[src/rtl/pht_update_ctrl.sv]
// pht_update_ctrl: 2-bit PHT with an in-order in-flight queue.
// Define PHT_BYPASS_EN to forward same-cycle training to lookups.
module pht_update_ctrl #(
  parameter int INDEX_W = 4,
  parameter int DEPTH   = 4
) (
  input  logic               clk,
  input  logic               rst_n,
  input  logic               pred_req,
  input  logic [INDEX_W-1:0] pred_idx,
  output logic               pred_ready,
  output logic               pred_valid,
  output logic               pred_taken,
  input  logic               resolve_valid,
  input  logic               resolve_taken,
  input  logic               flush,
  output logic               mispredict,
  output logic               resolve_err
);

  localparam int ENTRIES = 1 << INDEX_W;
  localparam int PW = $clog2(DEPTH);
  localparam int CW = PW + 1;

  logic [1:0]         cnt_q [ENTRIES];
  logic [INDEX_W-1:0] qidx_q [DEPTH];
  logic [DEPTH-1:0]   qpred_q;

  logic [PW-1:0] wr_q, wr_d;
  logic [PW-1:0] rd_q, rd_d;
  logic [CW-1:0] occ_q, occ_d;

  logic pred_valid_q, pred_taken_q;
  logic misp_q, err_q;

  logic               full, empty;
  logic               accept, pop;
  logic [INDEX_W-1:0] head_idx;
  logic               head_pred;
  logic [1:0]         head_cnt;
  logic [1:0]         train_val;
  logic               pred_bit;

  assign full       = (occ_q == CW'(DEPTH));
  assign empty      = (occ_q == '0);
  assign pred_ready = !full && !flush;
  assign accept     = pred_req && pred_ready;
  assign pop        = resolve_valid && !empty;

  assign head_idx  = qidx_q[rd_q];
  assign head_pred = qpred_q[rd_q];
  assign head_cnt  = cnt_q[head_idx];

  // Saturating update of the head entry's counter.
  always_comb begin
    train_val = head_cnt;
    unique case (1'b1)
      resolve_taken && (head_cnt != 2'b11):
        train_val = head_cnt + 2'd1;
      !resolve_taken && (head_cnt != 2'b00):
        train_val = head_cnt - 2'd1;
      default: train_val = head_cnt;
    endcase
  end

  // Direction for the incoming request.
  always_comb begin
`ifdef PHT_BYPASS_EN
    if (pop && (head_idx == pred_idx))
      pred_bit = train_val[1];
    else
      pred_bit = cnt_q[pred_idx][1];
`else
    pred_bit = cnt_q[pred_idx][1];
`endif
  end

  // Queue pointers; flush empties after the same-cycle pop.
  always_comb begin
    wr_d  = wr_q;
    rd_d  = rd_q;
    occ_d = occ_q + CW'(accept) - CW'(pop);
    if (accept) wr_d = wr_q + PW'(1);
    if (pop)    rd_d = rd_q + PW'(1);
    if (flush) begin
      rd_d  = wr_q;
      occ_d = '0;
    end
  end

  // Pointer and occupancy state.
  always_ff @(posedge clk or negedge rst_n) begin
    if (!rst_n) begin
      wr_q  <= '0;
      rd_q  <= '0;
      occ_q <= '0;
    end else begin
      wr_q  <= wr_d;
      rd_q  <= rd_d;
      occ_q <= occ_d;
    end
  end

  // Counter table: reset to weakly not-taken, train on pop.
  always_ff @(posedge clk or negedge rst_n) begin
    if (!rst_n) begin
      for (int i = 0; i < ENTRIES; i++)
        cnt_q[i] <= 2'b01;
    end else if (pop) begin
      cnt_q[head_idx] <= train_val;
    end
  end

  // Queue payload written on accept.
  always_ff @(posedge clk or negedge rst_n) begin
    if (!rst_n) begin
      for (int i = 0; i < DEPTH; i++)
        qidx_q[i] <= '0;
      qpred_q <= '0;
    end else if (accept) begin
      qidx_q[wr_q]  <= pred_idx;
      qpred_q[wr_q] <= pred_bit;
    end
  end

  // Registered response and status outputs.
  always_ff @(posedge clk or negedge rst_n) begin
    if (!rst_n) begin
      pred_valid_q <= 1'b0;
      pred_taken_q <= 1'b0;
      misp_q       <= 1'b0;
      err_q        <= 1'b0;
    end else begin
      pred_valid_q <= accept;
      pred_taken_q <= accept && pred_bit;
      misp_q       <= pop && (resolve_taken ^ head_pred);
      err_q        <= err_q || (resolve_valid && empty);
    end
  end

  assign pred_valid  = pred_valid_q;
  assign pred_taken  = pred_taken_q;
  assign mispredict  = misp_q;
  assign resolve_err = err_q;

endmodule

[config.mk]
export PLATFORM = ihp-sg13g2
export DESIGN_NAME = pht_update_ctrl
export DESIGN_NICKNAME = d
export VERILOG_FILES = /design/src/rtl/pht_update_ctrl.sv
export SDC_FILE = /design/constraint.sdc
export NUM_CORES = 1
export LEC_CHECK = 0
export BUFFER_PORTS_ARGS = -buffer_cell sg13g2_buf_2
export CELL_PAD_IN_SITES_DETAIL_PLACEMENT = 1
export CELL_PAD_IN_SITES_GLOBAL_PLACEMENT = 1
export CORE_AREA = 20 20 180 183
export CTS_BUF_LIST = sg13g2_buf_8
export DETAILED_ROUTE_END_ITERATION = 16
export DIE_AREA = 0 0 200 203
export GPL_ROUTABILITY_DRIVEN = 0
export PLACE_DENSITY = 0.43
export SLEW_MARGIN = 10
export SYNTH_ARGS = -nofsm -noshare
export SYNTH_HDL_FRONTEND = slang
export SYNTH_SLANG_ARGS = --single-unit
[constraint.sdc]
create_clock -name clk -period 5.3 [get_ports clk]
set_input_delay 0.265 -clock clk [delete_from_list [all_inputs] [get_ports clk]]
set_output_delay 0.265 -clock clk [all_outputs]
set_load 0.02 [all_outputs]
==> metrics.txt, run 1 <==
compound-gate portion of the synthesized area=approximately an eighth; Tcrit/Tclk final=between 40% and 50%; Setup TNS=0 ns; sequential area share after synthesis=roughly 49%; Min Clock Period, post-route=around 2.5 ns; Hold WC Path Type=in2reg; RSZ-0062 raised after global routing=no; fmax=a little under 400 MHz; Synth top area share=approximately 49%; sequential share of power=about 45%; Syn Nets=approximately 350; CTS tree=done; status=finished, violations left; Max-Slew Margin vs Limit=between 80% and 90%; die width=200 um; hold_sp=flush; failing checks=fanout limit; CP arrival=between 2 and 3 ns; count leader, synth=dfrbpq_1; Synth area leaders=dfrbpq_1, mux4_1, mux2_1, o21ai_1, nand2_1; initial antenna violation count=0; Iter 0 DRT Violations=106; skew final=between 0.005 and 0.006 ns; H-Tree Depth=4; Critical Path Start=rd_q[0]$_DFFE_PN0P_; #FFs+latches synth=63; drt drc=0; Syn Std Cell Area=between 6000 and 7000 um2; Worst-Skew Late Latency=roughly 0.23 ns; Initial Utilization=24.7%; Setup violations, final=0; clk sinks=between 60 and 70; CP Capture Type=register; Distinct cells, synth=26; critical path peak fanout=8; CP startpoint kind=register; cts bufs inserted=17; tap cell count=0; max-fanout violation count=1; internal power=1.48 mW; Die H=a little over 200 um; # diodes=0; area leader, netlist=dfrbpq_1; largest family of logic cells by synthesized area=multiplexers; Synth top cells by count=dfrbpq_1, nand2_1, nor2_1; Avg Synthesized Cell Area=between 15 and 20 um2; via count=approximately 2600; antenna viol nets, final=0; gr ovfl total=0; vias in the first global route=between 2000 and 3000; Reg clk slew, reported paths=0.03 ns; dpl cells=about 360; post-synthesis simple-gate area fraction=roughly an eighth; Finished Layout Cells=~380; Final Max Tran Viols=0; Mapped Cells=between 300 and 400; Fill cells=between 1500 and 2000; max_cap viols=0; sw frac=between 30% and 40%; XOR/XNOR Fraction of Synth Area=1.39%; PortBufs=14; total die area=around 41000 um2; worst path required time=5.41 ns; multi-input logic area=between 2000 and 3000 um2; post-cts resize count=0; RR Startpoint=rd_q[0]$_DFFE_PN0P_; clk root buf=buf_8; Reg area=between 3000 and 4000 um2; Peak VDD IR=2080 uV; Detailed Routing Iterations Pass 1=4; Wirelength per Cell=34.9 um; # hold bufs at CTS=0; synth-to-layout area growth=7.91%; core area=around 25000 um2; LEAKAGE=1170 nW; Worst-Margin Slew=about 0.44 ns; ys flop type=dfrbpq_1; mux cell area share after synthesis=about 18%; Crit Path Category=reg2reg; CTS Buffer Depth=2; largest net degree at the start of global routing=17; GRT Total Usage=under 10%; global-route wire length before repair=20.3 mm; layout cell share with drive strength beyond 1=under 10%; pwr/cell area=about 320 nW/um2; io pins=15; Net Sw Power=0.678 mW; final WL=around 13 mm; FP Rows=42; Power Total=~2.2 mW; nets@finish=388; clock network fraction of total power=between 15 and 20%; Post-CTS Setup Inserts=0; Yosys warnings=1; vias per cell=a little under 7; final hold violations=0; post-DP HPWL=a little over 10 mm; Comb power frac=between 30% and 40%
==> cells by family after synthesis <==
kind of cell / count (synthesis)
muxes: 44
and+or+nand+nor: 106
buffers and inverters: 43
AOI/OAI and AO/OA: 81
xor gates and xnor gates: 6
DFF: 63
==> path summary, 6_finish.rpt <==
path                       cells past startpoint  slack (ns)                    end
setup / recovery                               8        2.77  cnt_q[19]$_DFFE_PN0P_
hold / removal                                 2        0.23     occ_q[1]$_DFF_PN0_
setup reg to reg                               8        2.77  cnt_q[19]$_DFFE_PN0P_
hold reg to reg                                1        0.28  resolve_err$_DFF_PN0_
max in group asynchronous                      4        4.33   cnt_q[7]$_DFFE_PN0P_
min in group asynchronous                      1        0.26  cnt_q[12]$_DFFE_PN1P_
==> registers in the layout, summed over array words and instances, names as in the netlist <==
register,flops
cnt_q,32
mispredict,1
occ_q,3
pred_taken,1
pred_valid,1
qidx_q,16
qpred_q,4
rd_q,2
resolve_err,1
wr_q,2
==> layout by cell type, fill, tap and decap left out <==
cell type  count
nor2_1        38
dfrbpq_1      63
buf_1         22
a21oi_1       22
o21ai_1       35
nor2b_1        5
nand3b_1       1
a21oi_2        1
a221oi_1       1
a21o_1        18
xor2_1         1
xnor2_1        5
nand3_1        4
mux2_1        28
nand2_1       42
and4_1         1
mux4_1        16
and2_1         6
inv_1         24
buf_8         17
nor4_1         1
nor3_1         5
a22oi_1        4
nand2b_1       3
buf_2         14
==> worst max-delay path, stage by stage (launching register included) <==
cell      delay [ns]
dfrbpq_1        0.36
mux4_1          0.45
buf_1           0.27
mux2_1          0.21
a21oi_1         0.10
a22oi_1         0.23
o21ai_1         0.39
buf_1           0.25
a21o_1          0.15
==> per-layer routing <==
metal / part of all wire (%) / global-route usage, % / routed length, um
Metal3: 48 / 8.02 / 6260
Metal5: 0 / 0 / 0
Metal2: 50 / 10.5 / 6590
Metal4: 2.4 / 0 / 315
==> through the flow <==
stage          utilization [%]  worst slack (ns)  cell area, um2  hold slack [ns]
6_report                  26.6              2.77            6760            0.232
5_1_grt                   26.6              2.58            6760            0.224
4_1_cts                   26.6              2.72            6760            0.208
3_5_place_dp              25.0              2.77            6350            0.280
3_3_place_gp              25.0              2.81            6350            0.275
2_1_floorplan                -              3.64            6260            0.262
==> final cells by class <==
class | count | area share (%)
timing repair buffer | 36 | 4.24
multi-input combinational | 237 | 42.2
clock buffer | 17 | 5.94
inverter | 23 | 1.85
sequential | 63 | 45.7
clock inverter | 1 | 0.0806
==> power groups by stage <==
stage	Combinational (mW)	Sequential (mW)	Clock (mW)
final	0.820	0.971	0.367
after global routing	0.905	0.988	0.397
after CTS	0.829	0.976	0.377
after detailed placement	0.822	0.981	0
after global placement	0.836	0.983	0
after floorplan	0.683	0.936	0
Note: power is estimated with default switching activity, not from simulation.
==> run 2: changes to the inputs <==
- clock period: 5.3 -> 2.5 ns (I/O delays scaled with it)
==> run 2 against run 1 <==
Compared with the run above: die area unchanged; worst hold slack got worse by 0.14 ns; the run still ends with fanout limit unresolved; highest routed layer unchanged; clock skew about the same.
==> metrics.txt, run 2 (same netlist as run 1, synthesis figures left out) <==
Iter 0 DRT Violations=126 (+19%); layout cell share with drive strength beyond 1=8.81% (+0.32 points); final WL=14.2 mm (+8.0%); design area=6820 um2 (+1.0%); crit path cell chain=mux4_1 > buf_2 > mux2_1 > a22oi_1 > a22oi_1 > buf_1 > buf_1 > a21oi_1 > a21o_1; dpl cell area=6420 um2 (+1.1%); Hold WC Path Type=in2reg; via count=2650 (+2.1%); Crit Path Category=reg2reg; Max-Slew Margin vs Limit=81.7% (-0.90 points); vias in the first global route=3004 (+4.3%); Setup TNS=0 ns (unchanged); number of flip-flops in the largest register=32 (unchanged); worst path required time=2.61 ns (-2.80 ns); FP Rows=42 (unchanged); pwr/cell area=690 nW/um2 (+120%); dpl ws=0.348 ns (-2.42 ns); CP Capture Type=register; RSZ-0062 raised after global routing=no; synth-to-layout area growth=9.01%; H-Tree Depth=4 (unchanged); Hold Path Cell Cnt=2 (unchanged); # hold bufs at CTS=0 (unchanged); Biggest register=cnt_q; clk root buf=buf_8; final hold violations=0 (unchanged); max-fanout violation count=1 (unchanged); # diodes=0 (unchanged); Wirelength per Cell=36.8 um (+5.5%); CP arrival=2.27 ns (-0.37 ns); most frequent cells in the layout=dfrbpq_1, nand2_1, nor2_1; CTS tree=done; skew final=0.00601 ns (+0.000480 ns); vias per cell=6.87 (-0.26%); Worst-Margin Slew=0.460 ns (+0.0225 ns); post-cts resize count=0 (unchanged); setup ws final=0.337 ns (-2.43 ns); fmax=462 MHz (+17%); Post-CTS Setup Inserts=0 (unchanged); Worst R2R Path Depth=9 (+1); LEAKAGE=1170 nW (-0.17%); clk sinks=63 (unchanged); highest cell delay on the worst timing path=0.46 ns (about the same); initial antenna violation count=0 (unchanged); antenna viol nets, final=0 (unchanged); commonest non-fill, non-tap cell in the layout=dfrbpq_1; drt drc=0 (unchanged); Setup violations, final=0 (unchanged); cts bufs inserted=17 (unchanged); GRT Total Usage=4.89% (+0.31 points); io pins=15 (unchanged); slowest cell on the critical path=mux4_1; PortBufs=14 (unchanged); global-route wire length before repair=21.8 mm (+7.2%); critical path peak fanout=8 (unchanged); Regs by FF count=cnt_q: 32 flops, qidx_q: 16 flops, qpred_q: 4 flops; post-DP HPWL=11.0 mm (+6.8%); Detailed Routing Iterations Pass 1=4 (unchanged); gr ovfl total=0 (unchanged); Final Max Tran Viols=0 (unchanged); Min Clock Period, post-route=2.16 ns (-0.370 ns); largest net degree at the start of global routing=17 (unchanged); core area=25400 um2 (unchanged); nets@finish=397 (+2.3%); tap cell count=0 (unchanged); Worst-Skew Late Latency=0.23 ns (about the same); die width=200 um (unchanged); CP startpoint kind=register; total die area=40600 um2 (unchanged); Tcrit/Tclk final=86.5% (+39 points); status=finished, violations left; Die H=203 um (unchanged); Peak VDD IR=4830 uV (+130%); failing checks=fanout limit; max_cap viols=0 (unchanged); Initial Utilization=24.7% (unchanged); CTS Buffer Depth=2 (unchanged); Reg clk slew, reported paths=0.03 ns (about the same)
[run 2: changes by cell type in the layout (fill, tap and decap cells not counted)]
cell   before  now
buf_1      22   29
buf_2      14   16
[run 2: worst max-delay path, delay by kind of cell (launching register included)]
kind | cells | cell delay, ns
mux | 2 | 0.61
buf+inv | 3 | 0.60
compound gates | 4 | 0.54
flops | 1 | 0.30
[run 2: metal layers]
metal   routed length [um]  GRT usage, %
Metal5                   0             0
Metal4                 294         0.107
Metal3                6640          8.40
Metal2                7290          11.3
[run 2: final cells by class]
type                    count  area, um2
repair buffers             45        356
clock buffers              17        401
multi-input cells         237       2850
flip-flops and latches     63       3090
inverters                  23        125
clock inverters             1       5.44
fillers                  1804      18600
[run 2: final timing paths]
check / from / endpoint / slack (ns)
max in group asynchronous: rst_n / qpred_q[3]$_DFFE_PN0P_ / 1.71
worst min-delay path: flush / occ_q[1]$_DFF_PN0_ / 0.09
worst min register to register: resolve_err$_DFF_PN0_ / resolve_err$_DFF_PN0_ / 0.28
worst max-delay path: rd_q[0]$_DFFE_PN0P_ / cnt_q[1]$_DFFE_PN0P_ / 0.34
worst max register to register: rd_q[0]$_DFFE_PN0P_ / cnt_q[1]$_DFFE_PN0P_ / 0.34
min in group asynchronous: rst_n / cnt_q[26]$_DFFE_PN1P_ / 0.13
[run 2: report_power, final]
| group | total [mW] | switching [mW] | internal [mW] |
|---|---|---|---|
| clock | 0.793 | 0.297 | 0.495 |
| combinational | 1.84 | 1.06 | 0.787 |
| sequential | 2.07 | 0.187 | 1.88 |
[run 2: per-stage QoR]
step	total power, mW	cells	util, %	hold WS, ns
global placement	3.96	368	25.3	0.278
floorplan	3.43	343	-	0.181
detailed placement	3.93	368	25.3	0.281
global route	4.98	386	26.9	0.0819
CTS	4.75	386	26.9	0.0772
finish	4.71	386	26.9	0.0900
